**config.mk**
```make
export PLATFORM = ihp-sg13g2
export DESIGN_NAME = ex_hazard_ctrl_flat
export DESIGN_NICKNAME = d
export VERILOG_FILES = /design/src/rtl/ex_hazard_ctrl_if.sv /design/src/rtl/ex_hazard_ctrl.sv /design/src/flat_wrapper.sv
export SDC_FILE = /design/constraint.sdc
export NUM_CORES = 1
export LEC_CHECK = 0
export ABC_AREA = 1
export BUFFER_PORTS_ARGS = -buffer_cell sg13g2_buf_2
export CORE_AREA = 18 18 81 84
export DETAILED_ROUTE_END_ITERATION = 10
export DIE_AREA = 0 0 99 102
export SYNTH_ARGS = -nofsm -noshare
export SYNTH_HDL_FRONTEND = slang
export SYNTH_SLANG_ARGS = --single-unit
```
**constraint.sdc**
```tcl
create_clock -name clk -period 3.35 [get_ports clk]
set_clock_uncertainty 0.05 [all_clocks]
set_input_delay 0.1675 -clock clk [delete_from_list [all_inputs] [get_ports clk]]
set_output_delay 0.1675 -clock clk [all_outputs]
set_load 0.02 [all_outputs]
```
**src/rtl/ex_hazard_ctrl_if.sv**
```systemverilog
// EX-stage hazard controller bundle: ID/EX/MEM request fields in,
// status and pipeline steering out.
interface ex_hazard_ctrl_if;
    // ID stage
    logic       id_valid;
    logic [3:0] id_src1;
    logic [3:0] id_src2;
    logic       id_two_src;
    // EX stage
    logic       ex_valid;
    logic [3:0] ex_cond;
    logic       ex_s;
    logic       ex_b;
    logic       ex_wb_en;
    logic       ex_mem_r_en;
    logic [3:0] ex_dest;
    logic [3:0] alu_status;
    // MEM stage
    logic       mem_valid;
    logic       mem_r_en;
    logic       mem_w_en;
    logic       mem_wb_en;
    logic [3:0] mem_dest;
    // controller outputs
    logic [3:0] status;
    logic       ex_commit;
    logic       branch_taken;
    logic       flush;
    logic       freeze_all;
    logic       freeze_front;
    logic       bubble;

    // pipeline side: drives stage fields, consumes steering
    modport master (
        output id_valid, id_src1, id_src2, id_two_src,
        output ex_valid, ex_cond, ex_s, ex_b, ex_wb_en, ex_mem_r_en, ex_dest, alu_status,
        output mem_valid, mem_r_en, mem_w_en, mem_wb_en, mem_dest,
        input  status, ex_commit, branch_taken, flush, freeze_all, freeze_front, bubble
    );

    // controller side
    modport slave (
        input  id_valid, id_src1, id_src2, id_two_src,
        input  ex_valid, ex_cond, ex_s, ex_b, ex_wb_en, ex_mem_r_en, ex_dest, alu_status,
        input  mem_valid, mem_r_en, mem_w_en, mem_wb_en, mem_dest,
        output status, ex_commit, branch_taken, flush, freeze_all, freeze_front, bubble
    );
endinterface

```
**src/rtl/ex_hazard_ctrl.sv**
```systemverilog
// EX-stage pipeline controller: NZCV register, ARM condition evaluation,
// branch flush, load-use / RAW stall and MEM-access freeze sequencing.
// Status layout is {N,Z,C,V} on bits [3:0].
module ex_hazard_ctrl #(
    parameter int WAIT_CYCLES = 2,
    parameter bit FORWARD_EN  = 1'b1
) (
    input logic             clk,
    input logic             rst,
    ex_hazard_ctrl_if.slave hz_if
);

    localparam int CNT_W = (WAIT_CYCLES > 0) ? $clog2(WAIT_CYCLES + 1) : 1;
    localparam logic [CNT_W-1:0] CNT_INIT =
        (WAIT_CYCLES > 0) ? CNT_W'(WAIT_CYCLES - 1) : '0;

    localparam logic [0:0] ST_RUN  = 1'b0;
    localparam logic [0:0] ST_WAIT = 1'b1;

    logic [0:0]       state_q, state_d;
    logic [CNT_W-1:0] cnt_q, cnt_d;
    logic [3:0]       status_q, status_d;

    logic mem_req;
    logic freeze;
    logic cond_pass;
    logic commit;
    logic take_br;
    logic match_ex, match_mem, hz;

    wire flg_n = status_q[3];
    wire flg_z = status_q[2];
    wire flg_c = status_q[1];
    wire flg_v = status_q[0];

    assign mem_req = hz_if.mem_valid & (hz_if.mem_r_en | hz_if.mem_w_en);

    // Freeze sequencer: first frozen cycle is the one the access is seen in,
    // then count down; the cnt==0 cycle releases and cannot re-trigger.
    always_comb begin
        state_d = state_q;
        cnt_d   = cnt_q;
        freeze  = 1'b0;
        if (state_q == ST_RUN) begin
            if (mem_req && (WAIT_CYCLES > 0)) begin
                freeze  = 1'b1;
                state_d = ST_WAIT;
                cnt_d   = CNT_INIT;
            end
        end else begin
            if (cnt_q != '0) begin
                freeze = 1'b1;
                cnt_d  = cnt_q - 1'b1;
            end else begin
                state_d = ST_RUN;
            end
        end
        // reset wins: nothing is frozen while rst is held
        if (rst) freeze = 1'b0;
    end

    // ARM condition-code evaluation against the registered flags
    always_comb begin
        cond_pass = 1'b0;
        case (hz_if.ex_cond)
            4'b0000: cond_pass = flg_z;
            4'b0001: cond_pass = !flg_z;
            4'b0010: cond_pass = flg_c;
            4'b0011: cond_pass = !flg_c;
            4'b0100: cond_pass = flg_n;
            4'b0101: cond_pass = !flg_n;
            4'b0110: cond_pass = flg_v;
            4'b0111: cond_pass = !flg_v;
            4'b1000: cond_pass = flg_c & !flg_z;
            4'b1001: cond_pass = !flg_c | flg_z;
            4'b1010: cond_pass = (flg_n == flg_v);
            4'b1011: cond_pass = (flg_n != flg_v);
            4'b1100: cond_pass = !flg_z & (flg_n == flg_v);
            4'b1101: cond_pass = flg_z | (flg_n != flg_v);
            default: cond_pass = 1'b1;   // AL and 1111
        endcase
    end

    // Commit / branch / hazard steering; priority freeze > flush > stall
    always_comb begin
        commit  = !rst & hz_if.ex_valid & cond_pass & !freeze;
        take_br = commit & hz_if.ex_b;

        match_ex = hz_if.ex_valid & hz_if.ex_wb_en &
                   ((hz_if.id_src1 == hz_if.ex_dest) |
                    (hz_if.id_two_src & (hz_if.id_src2 == hz_if.ex_dest)));
        // with forwarding only a load result is unavailable in time
        if (FORWARD_EN) match_ex = match_ex & hz_if.ex_mem_r_en;

        match_mem = hz_if.mem_valid & hz_if.mem_wb_en &
                    ((hz_if.id_src1 == hz_if.mem_dest) |
                     (hz_if.id_two_src & (hz_if.id_src2 == hz_if.mem_dest)));

        hz = !rst & hz_if.id_valid & !freeze &
             (match_ex | (!FORWARD_EN & match_mem));
    end

    // Flag update only for an executing S-suffixed instruction
    always_comb begin
        status_d = status_q;
        if (commit && hz_if.ex_s) status_d = hz_if.alu_status;
    end

    // State, counter and flag registers
    always_ff @(posedge clk) begin
        if (rst) begin
            state_q  <= ST_RUN;
            cnt_q    <= '0;
            status_q <= 4'b0000;
        end else begin
            state_q  <= state_d;
            cnt_q    <= cnt_d;
            status_q <= status_d;
        end
    end

    assign hz_if.status       = rst ? 4'b0000 : status_q;
    assign hz_if.ex_commit    = commit;
    assign hz_if.branch_taken = take_br;
    assign hz_if.flush        = take_br;
    assign hz_if.freeze_all   = freeze;
    assign hz_if.freeze_front = hz & !take_br;
    assign hz_if.bubble       = hz & !take_br;

endmodule

```
**src/flat_wrapper.sv**
```systemverilog
// flat-port wrapper written by rule: the top's interface ports become plain ports
module ex_hazard_ctrl_flat 
#(
    parameter int WAIT_CYCLES = 2,
    parameter bit FORWARD_EN  = 1'b1
)
  (clk, rst, hz_if_id_valid, hz_if_id_src1, hz_if_id_src2, hz_if_id_two_src, hz_if_ex_valid, hz_if_ex_cond, hz_if_ex_s, hz_if_ex_b, hz_if_ex_wb_en, hz_if_ex_mem_r_en, hz_if_ex_dest, hz_if_alu_status, hz_if_mem_valid, hz_if_mem_r_en, hz_if_mem_w_en, hz_if_mem_wb_en, hz_if_mem_dest, hz_if_status, hz_if_ex_commit, hz_if_branch_taken, hz_if_flush, hz_if_freeze_all, hz_if_freeze_front, hz_if_bubble);
  ex_hazard_ctrl_if hz_if_i ();
  input logic clk;
  input logic rst;
  input wire logic [$bits(hz_if_i.id_valid)-1:0] hz_if_id_valid;
  input wire logic [$bits(hz_if_i.id_src1)-1:0] hz_if_id_src1;
  input wire logic [$bits(hz_if_i.id_src2)-1:0] hz_if_id_src2;
  input wire logic [$bits(hz_if_i.id_two_src)-1:0] hz_if_id_two_src;
  input wire logic [$bits(hz_if_i.ex_valid)-1:0] hz_if_ex_valid;
  input wire logic [$bits(hz_if_i.ex_cond)-1:0] hz_if_ex_cond;
  input wire logic [$bits(hz_if_i.ex_s)-1:0] hz_if_ex_s;
  input wire logic [$bits(hz_if_i.ex_b)-1:0] hz_if_ex_b;
  input wire logic [$bits(hz_if_i.ex_wb_en)-1:0] hz_if_ex_wb_en;
  input wire logic [$bits(hz_if_i.ex_mem_r_en)-1:0] hz_if_ex_mem_r_en;
  input wire logic [$bits(hz_if_i.ex_dest)-1:0] hz_if_ex_dest;
  input wire logic [$bits(hz_if_i.alu_status)-1:0] hz_if_alu_status;
  input wire logic [$bits(hz_if_i.mem_valid)-1:0] hz_if_mem_valid;
  input wire logic [$bits(hz_if_i.mem_r_en)-1:0] hz_if_mem_r_en;
  input wire logic [$bits(hz_if_i.mem_w_en)-1:0] hz_if_mem_w_en;
  input wire logic [$bits(hz_if_i.mem_wb_en)-1:0] hz_if_mem_wb_en;
  input wire logic [$bits(hz_if_i.mem_dest)-1:0] hz_if_mem_dest;
  output wire logic [$bits(hz_if_i.status)-1:0] hz_if_status;
  output wire logic [$bits(hz_if_i.ex_commit)-1:0] hz_if_ex_commit;
  output wire logic [$bits(hz_if_i.branch_taken)-1:0] hz_if_branch_taken;
  output wire logic [$bits(hz_if_i.flush)-1:0] hz_if_flush;
  output wire logic [$bits(hz_if_i.freeze_all)-1:0] hz_if_freeze_all;
  output wire logic [$bits(hz_if_i.freeze_front)-1:0] hz_if_freeze_front;
  output wire logic [$bits(hz_if_i.bubble)-1:0] hz_if_bubble;
  assign hz_if_i.id_valid = hz_if_id_valid;
  assign hz_if_i.id_src1 = hz_if_id_src1;
  assign hz_if_i.id_src2 = hz_if_id_src2;
  assign hz_if_i.id_two_src = hz_if_id_two_src;
  assign hz_if_i.ex_valid = hz_if_ex_valid;
  assign hz_if_i.ex_cond = hz_if_ex_cond;
  assign hz_if_i.ex_s = hz_if_ex_s;
  assign hz_if_i.ex_b = hz_if_ex_b;
  assign hz_if_i.ex_wb_en = hz_if_ex_wb_en;
  assign hz_if_i.ex_mem_r_en = hz_if_ex_mem_r_en;
  assign hz_if_i.ex_dest = hz_if_ex_dest;
  assign hz_if_i.alu_status = hz_if_alu_status;
  assign hz_if_i.mem_valid = hz_if_mem_valid;
  assign hz_if_i.mem_r_en = hz_if_mem_r_en;
  assign hz_if_i.mem_w_en = hz_if_mem_w_en;
  assign hz_if_i.mem_wb_en = hz_if_mem_wb_en;
  assign hz_if_i.mem_dest = hz_if_mem_dest;
  assign hz_if_status = hz_if_i.status;
  assign hz_if_ex_commit = hz_if_i.ex_commit;
  assign hz_if_branch_taken = hz_if_i.branch_taken;
  assign hz_if_flush = hz_if_i.flush;
  assign hz_if_freeze_all = hz_if_i.freeze_all;
  assign hz_if_freeze_front = hz_if_i.freeze_front;
  assign hz_if_bubble = hz_if_i.bubble;
  ex_hazard_ctrl #(.WAIT_CYCLES(WAIT_CYCLES), .FORWARD_EN(FORWARD_EN)) u_core (.clk(clk), .rst(rst), .hz_if(hz_if_i));
endmodule
```
==> results of run 1 <==
## through the flow
step                util, %  hold slack (ns)
finish                 40.5            0.148
global route           40.5            0.141
CTS                    40.5            0.143
detailed placement     39.7            0.227
global placement       39.7            0.220
floorplan                 -            0.173
## flip-flops by register name, summed over array words and instances (netlist names)
name	count
u_core.cnt_q	2
u_core.state_q	1
u_core.status_q	4
## kinds of logic after synthesis
| kind of cell | synth area share [%] |
|---|---|
| and+or+nand+nor | 46.0 |
| buffers and inverters | 12.3 |
| AOI/OAI and AO/OA | 4.48 |
| other | 0.598 |
| DFF | 28.3 |
| xor gates and xnor gates | 8.37 |
## final timing paths
| path | end | slack [ns] |
|---|---|---|
| setup / recovery | hz_if_bubble | 1.85 |
| hold / removal | u_core.cnt_q[0]$_SDFFE_PP0P_ | 0.15 |
| setup reg to reg | u_core.status_q[2]$_SDFFE_PP0P_ | 2.13 |
| hold reg to reg | u_core.cnt_q[1]$_SDFFE_PP0P_ | 0.23 |
## where the power goes
part           switching, mW  internal, mW  total, mW
Combinational         0.0240        0.0230     0.0470
Sequential           0.00181         0.117      0.119
Clock                 0.0194        0.0186     0.0381
Total                 0.0452         0.159      0.204
## final cells by class
class	count	share of cell area, %
Timing Repair Buffer	41	22.9
Multi-Input combinational cell	79	44.0
Sequential cell	7	21.1
Inverter	18	6.82
Clock buffer	3	1.68
Clock inverter	1	0.335
Tie cell	7	3.13
## worst max-delay path: stages, from the launching register on
cell,delay (ns)
dfrbpq_1,0.24
xor2_1,0.15
nand2_1,0.09
nand3_1,0.05
nand3_1,0.09
nand2_2,0.05
nand2_2,0.09
nand2_1,0.06
nor2b_1,0.06
nor3_1,0.12
buf_2,0.14
## Yosys cell counts, drive strengths merged
cell type   n
xor2        2
nand4       7
buf         3
a21oi       3
nor2b      10
nand3       8
xnor2       5
inv        18
o21ai       3
and2        1
nor4        1
tiehi       1
nor2        7
dfrbpq      7
nand2      29
and3        1
nor3        2
## routing by layer
layer / part of all wire [%] / vias up / GRT usage, %
Metal5: 0 / - / 0
Metal4: 1.6 / 0 / 0
Metal2: 56 / 282 / 12.2
Metal1: - / 433 / -
Metal3: 42 / 12 / 6.39
## cell usage in the layout (no fill, tap or decap)
cell      netlist  routed
and3_1          1       1
nand2_1        27      27
o21ai_1         3       3
nand2_2         2       2
inv_4           2       2
buf_2           0      44
xnor2_1         5       5
and2_1          1       1
nand4_1         7       7
dfrbpq_1        7       7
nor2_1          7       7
inv_2           1       1
inv_1          15      16
nor3_1          2       2
xor2_1          2       2
nand3_1         8       8
nor4_1          1       1
tiehi           1       7
a21oi_1         3       3
nor2b_1        10      10
==> key figures, run 1 <==
Clocking
  – CTS max path bufs: 2
  – Post-CTS Setup Repair Bufs: 0
  – CTS clock-pin slew for the worst setup and hold paths: ~0.050 ns
  – CTS tree: done
  – Worst-Skew Late Latency: 0.15 ns
  – Hold-fix buffers, CTS: 0
  – Clock sink count: 7
  – Post-CTS Resized: 0
  – TritonCTS Buffers: 3
  – Root buf cell: buf_2
  – H-tree depth: 1

Cells and area
  – Area occupied by multi-input gates: 715 um2
  – Finished Layout Cells: 156
  – Syn-to-layout area delta: 33.8%
  – Fin area: ~0.0016 mm2
  – ANT cells: 0
  – Layout cell share with drive strength beyond 1: 31.4%
  – Final-layout fill cell count: 281
  – Sequential cell area: roughly 340 um2
  – Post-layout nets: 194

Global route
  – Grt total ovfl: 0
  – Number of global-route vias before repair: 798
  – Pin count of the biggest net entering global routing: 9
  – First-pass GRT wire length: roughly 4900 um
  – Overall fraction of global-route tracks in use: under 10%
  – Initial antenna violation count: 0

STA
  – Final setup vio count: 0
  – Final period util: 44.7%
  – Setup TNS: 0 ns
  – Final hold vios: 0
  – Unrepaired setup endpoints after global routing: no
  – Pins over their fanout limit: 0
  – FMAX: about 670 MHz
  – Max Transition Viols Final: 0
  – Rel. slew slack: 93.2%
  – Final setup margin: approximately 1.9 ns
  – Tmin final: 1.50 ns
  – Worst Tran Pin Value: approximately 0.17 ns

Drt
  – Routed wire length per instance: 19.3 um
  – Routed wire length: 3010 um
  – Metal2 WL: between 1500 and 2000 um
  – DR iter-0 viols: slightly below 80
  – Routed Metal3 length: approximately 1300 um
  – DRC Markers: 0
  – DR vias: between 700 and 800
  – ANT nets after route: 0
  – WL Metal4: 49 um
  – First-pass DRT Iterations: 4
  – Via-to-Cell Ratio: around 4.7

Die
  – Core ar.: roughly 0.0040 mm2
  – Die ar.: 0.0101 mm2
  – I/O pin count: 47
  – Die W: about 99 um
  – Tap Count: 0
  – Row count: 17
  – Initial core utilization: just over 30%
  – Die H: roughly 100 um

Synthesis
  – Sequential area share after synthesis: 28.3%
  – Area share of the largest cell type after synthesis: 28.3%
  – Post-Synthesis Cells: about 110
  – Mapped Area: 0.00121 mm2
  – Synth Area per Inst: 11.2 um2
  – Synth area leaders: dfrbpq_1, nand2_1, nor2b_1
  – Synth area leader: dfrbpq_1
  – Warnings, synthesis: 1
  – Seq cells post-synth: 7
  – Cell variety after synth: 21

Placement
  – DP Cell Count: about 150
  – Placement Setup Slack: ~2 ns
  – Port Buffers: 41
  – Detail Placement HPWL: roughly 2700 um
  – Final Wtd Congestion: around 0.56
  – Post-DP Area: about 0.0016 mm2

Power
  – Overall power: 204 uW
  – Pwr Density: ~130 mW/mm2
  – Leakage Power: between 150 and 200 nW
  – Peak VDD IR: 1700 uV

Setup path
  – Setup CP Type: reg -> out
  – Critical path peak fanout: 6
  – Critical Path Source Type: register
  – CP arrival: 1.28 ns
  – Critical path origin: u_core.status_q[3]$_SDFFE_PP0P_
  – Worst Setup End Kind: primary output
  – Reg-to-reg startpoint: u_core.status_q[3]$_SDFFE_PP0P_
  – CP required: approximately 3.1 ns
  – Worst Reg-to-Reg Cells: 10

Worst hold path
  – Hold Path Class: in -> reg
  – Hold Startpoint: rst
  – Hold path depth: 2

Run
  – Number of max-cap violations: 0

Run status
  – Status: completed
Power figures use the tool's default switching activity.
==> run 2: changes to the inputs <==
==> constraint.sdc (replaced) <==
create_clock -name clk -period 1.3 [get_ports clk]
set_clock_uncertainty 0.05 [all_clocks]
set_input_delay 0.065 -clock clk [delete_from_list [all_inputs] [get_ports clk]]
set_output_delay 0.065 -clock clk [all_outputs]
set_load 0.02 [all_outputs]
==> run 2 against run 1 <==
Utilization is 2.6 points higher. Die area stayed put. Total power grew to 2.7 times the previous value. Flip-flop and latch count stayed put. Sequential power grew to 2.6 times the previous value. Non-clock buffer count is 9 higher. Sequential share of layout area is 0.95 points lower. Global-route usage hardly changed. Clock power grew to 2.6 times the previous value. Critical endpoint is now hz_if_freeze_front.
==> key figures, run 2 (same netlist as run 1, synthesis figures left out) <==
STA
  – Setup TNS: 0 ns (unchanged)
  – Final setup vio count: 0 (unchanged)
  – Unrepaired setup endpoints after global routing: yes
  – Final hold slack: 0.0448 ns (-0.103 ns)
  – Pins over their fanout limit: 0 (unchanged)
  – Final period util: between 90% and 100%
  – Rel. slew slack: 93.6% (+0.40 points)
  – Tmin final: between 1 and 1.5 ns
  – FMAX: about 800 MHz
  – Worst Tran Pin Value: 0.161 ns (-0.00993 ns)
  – Max Transition Viols Final: 0 (unchanged)
  – Final hold vios: 0 (unchanged)

Run
  – Number of max-cap violations: 0 (unchanged)

Cells and area
  – Utilization after layout: 43.1% (+2.6 points)
  – Most common cell after layout, fill and taps aside: buf_2
  – Most frequent cells in the layout: buf_2, nand2_1, inv_1
  – Layout cell share with drive strength beyond 1: 37.0% (+5.6 points)
  – Biggest registers after layout: u_core.status_q (4), u_core.cnt_q (2), u_core.state_q (1)
  – Post-layout nets: 203 (+4.6%)
  – Final-layout fill cell count: 271 (-3.6%)
  – Reg with most FFs: u_core.status_q
  – Max reg flops: 4 (unchanged)
  – Syn-to-layout area delta: 42.3%
  – Area occupied by multi-input gates: 746 um2 (+4.3%)
  – Sequential cell area: 348 um2 (+1.6%)
  – ANT cells: 0 (unchanged)

Global route
  – Grt total ovfl: 0 (unchanged)
  – Number of global-route vias before repair: 817 (+2.4%)
  – Overall fraction of global-route tracks in use: 4.54% (+0.031 points)
  – Initial antenna violation count: 0 (unchanged)
  – Pin count of the biggest net entering global routing: 9 (unchanged)
  – First-pass GRT wire length: 4950 um (+0.14%)

Setup path
  – CP delay by family, top: simple AND/OR/NAND/NOR gates
  – Critical path origin: u_core.cnt_q[0]$_SDFFE_PP0P_
  – Worst stage delay on the critical path: 0.20 ns (-0.04 ns)
  – CP Cell Sequence: o21ai_1 -> nand2_1 -> inv_2 -> and3_2 -> nand4_1 -> nor3_2 -> buf_2
  – Crit path capture: hz_if_freeze_front
  – Setup CP Type: reg -> out
  – Internal reg-to-reg setup slack: 0.07 ns (-2.06 ns)
  – CP required: 1.19 ns (-1.94 ns)
  – Reg-to-reg startpoint: u_core.status_q[0]$_SDFFE_PP0P_
  – Critical Path Stages: 7 (-3)
  – CP arrival: 1.16 ns (-0.12 ns)
  – Critical path buffers and inverters: 2 (+1)
  – Critical path peak fanout: 7 (+1)
  – Worst Setup End Kind: primary output
  – RR Endpoint: u_core.status_q[1]$_SDFFE_PP0P_
  – Slowest cell on crit path: dfrbpq_2
  – Worst Reg-to-Reg Cells: 11 (+1)
  – Critical Path Source Type: register

Drt
  – First-pass DRT Iterations: 4 (unchanged)
  – Routed Metal3 length: 1350 um (+7.4%)
  – Via-to-Cell Ratio: 4.91 (+5.3%)
  – Routed wire length per instance: 18.8 um (-2.3%)
  – WL Metal4: 52 um (+6.1%)
  – DR vias: 810 (+11%)
  – DRC Markers: 0 (unchanged)
  – Routed wire length: 3110 um (+3.3%)
  – DR iter-0 viols: 103 (+30%)
  – ANT nets after route: 0 (unchanged)
  – Metal2 WL: 1700 um (+0.12%)

Run status
  – Status: completed

Clocking
  – Root buf cell: buf_2
  – Hold-fix buffers, CTS: 0 (unchanged)
  – Worst-Skew Late Latency: 0.16 ns (about the same)
  – H-tree depth: 1 (unchanged)
  – CTS clock-pin slew for the worst setup and hold paths: 0.05 ns (about the same)
  – CTS tree: done
  – Clock sink count: 7 (unchanged)
  – TritonCTS Buffers: 3 (unchanged)
  – CTS max path bufs: 2 (unchanged)

Power
  – Peak VDD IR: 4660 uV (+170%)
  – Pwr Density: 315 mW/mm2 (+150%)
  – Leakage Power: 148 nW (-2.3%)

Die
  – Die W: 99 um (unchanged)
  – Tap Count: 0 (unchanged)
  – Core ar.: 0.00401 mm2 (unchanged)
  – Initial core utilization: 30.3% (unchanged)
  – I/O pin count: 47 (unchanged)
  – Die ar.: 0.0101 mm2 (unchanged)
  – Row count: 17 (unchanged)
  – Die H: 102 um (unchanged)

Placement
  – Detail Placement HPWL: 2640 um (-2.1%)
  – Final Wtd Congestion: 0.564 (+1.5%)
  – Port Buffers: 41 (unchanged)

Worst hold path
  – Hold Path Class: in -> reg
## run 2: cell count changes in the layout (fill, tap and decap cells not counted), moves of 2 or more
cell,delta
buf_1,+8
nand2_1,-3
nand2_2,+3
dfrbpq_2,+3
nor2b_1,-2
dfrbpq_1,-3
nor2b_2,+2
## run 2: layout make-up
class | instances | area share [%]
flip-flops and latches | 7 | 20.2
tie cells | 7 | 2.94
multi-input cells | 79 | 43.2
clock inverters | 1 | 0.315
clock buffers | 3 | 1.58
repair buffers | 50 | 25.4
inverters | 18 | 6.41
## run 2: metrics by stage
stage                     power [mW]  setup WS [ns]  cells  instance area [um2]
after floorplan                0.380         0.0452    114                 1260
after global placement         0.429          0.122    152                 1600
after detailed placement       0.432         0.0883    152                 1600
after CTS                      0.536         0.0364    159                 1660
after global routing           0.572        -0.0899    165                 1730
final                          0.543         0.0236    165                 1730
## run 2: where the power goes
group	switching, mW	internal (mW)	total, mW
logic	0.0671	0.0684	0.136
registers	0.00448	0.303	0.308
clock network	0.0524	0.0479	0.100
total	0.124	0.419	0.543
## run 2: routing by layer
| layer | share of wire, % | track usage (%) | vias to the layer above |
|---|---|---|---|
| Metal5 | 0 | 0 | - |
| Metal2 | 55 | 11.8 | 340 |
| Metal3 | 44 | 6.80 | 20 |
| Metal4 | 1.7 | 0 | 0 |
| Metal1 | - | - | 450 |
## run 2: worst min path at each step
stage,slack (ns),end,startpoint,cells after the start
after global placement,0.21,u_core.cnt_q[0]$_SDFFE_PP0P_,rst,2
after detailed placement,0.21,u_core.cnt_q[1]$_SDFFE_PP0P_,rst,2
after CTS,0.04,u_core.cnt_q[1]$_SDFFE_PP0P_,rst,2
final,0.04,u_core.cnt_q[0]$_SDFFE_PP0P_,rst,2
after floorplan,0.07,u_core.cnt_q[0]$_SDFFE_PP0P_,rst,1
after global routing,0.04,u_core.cnt_q[1]$_SDFFE_PP0P_,rst,2
## run 2: what timing repair did
item | 4_1_cts | 5_1_grt
pin swaps | 1 | 8
setup buffers | 3 | 6
gates resized for setup | 4 | 7
setup endpoints to repair | 4 | 9
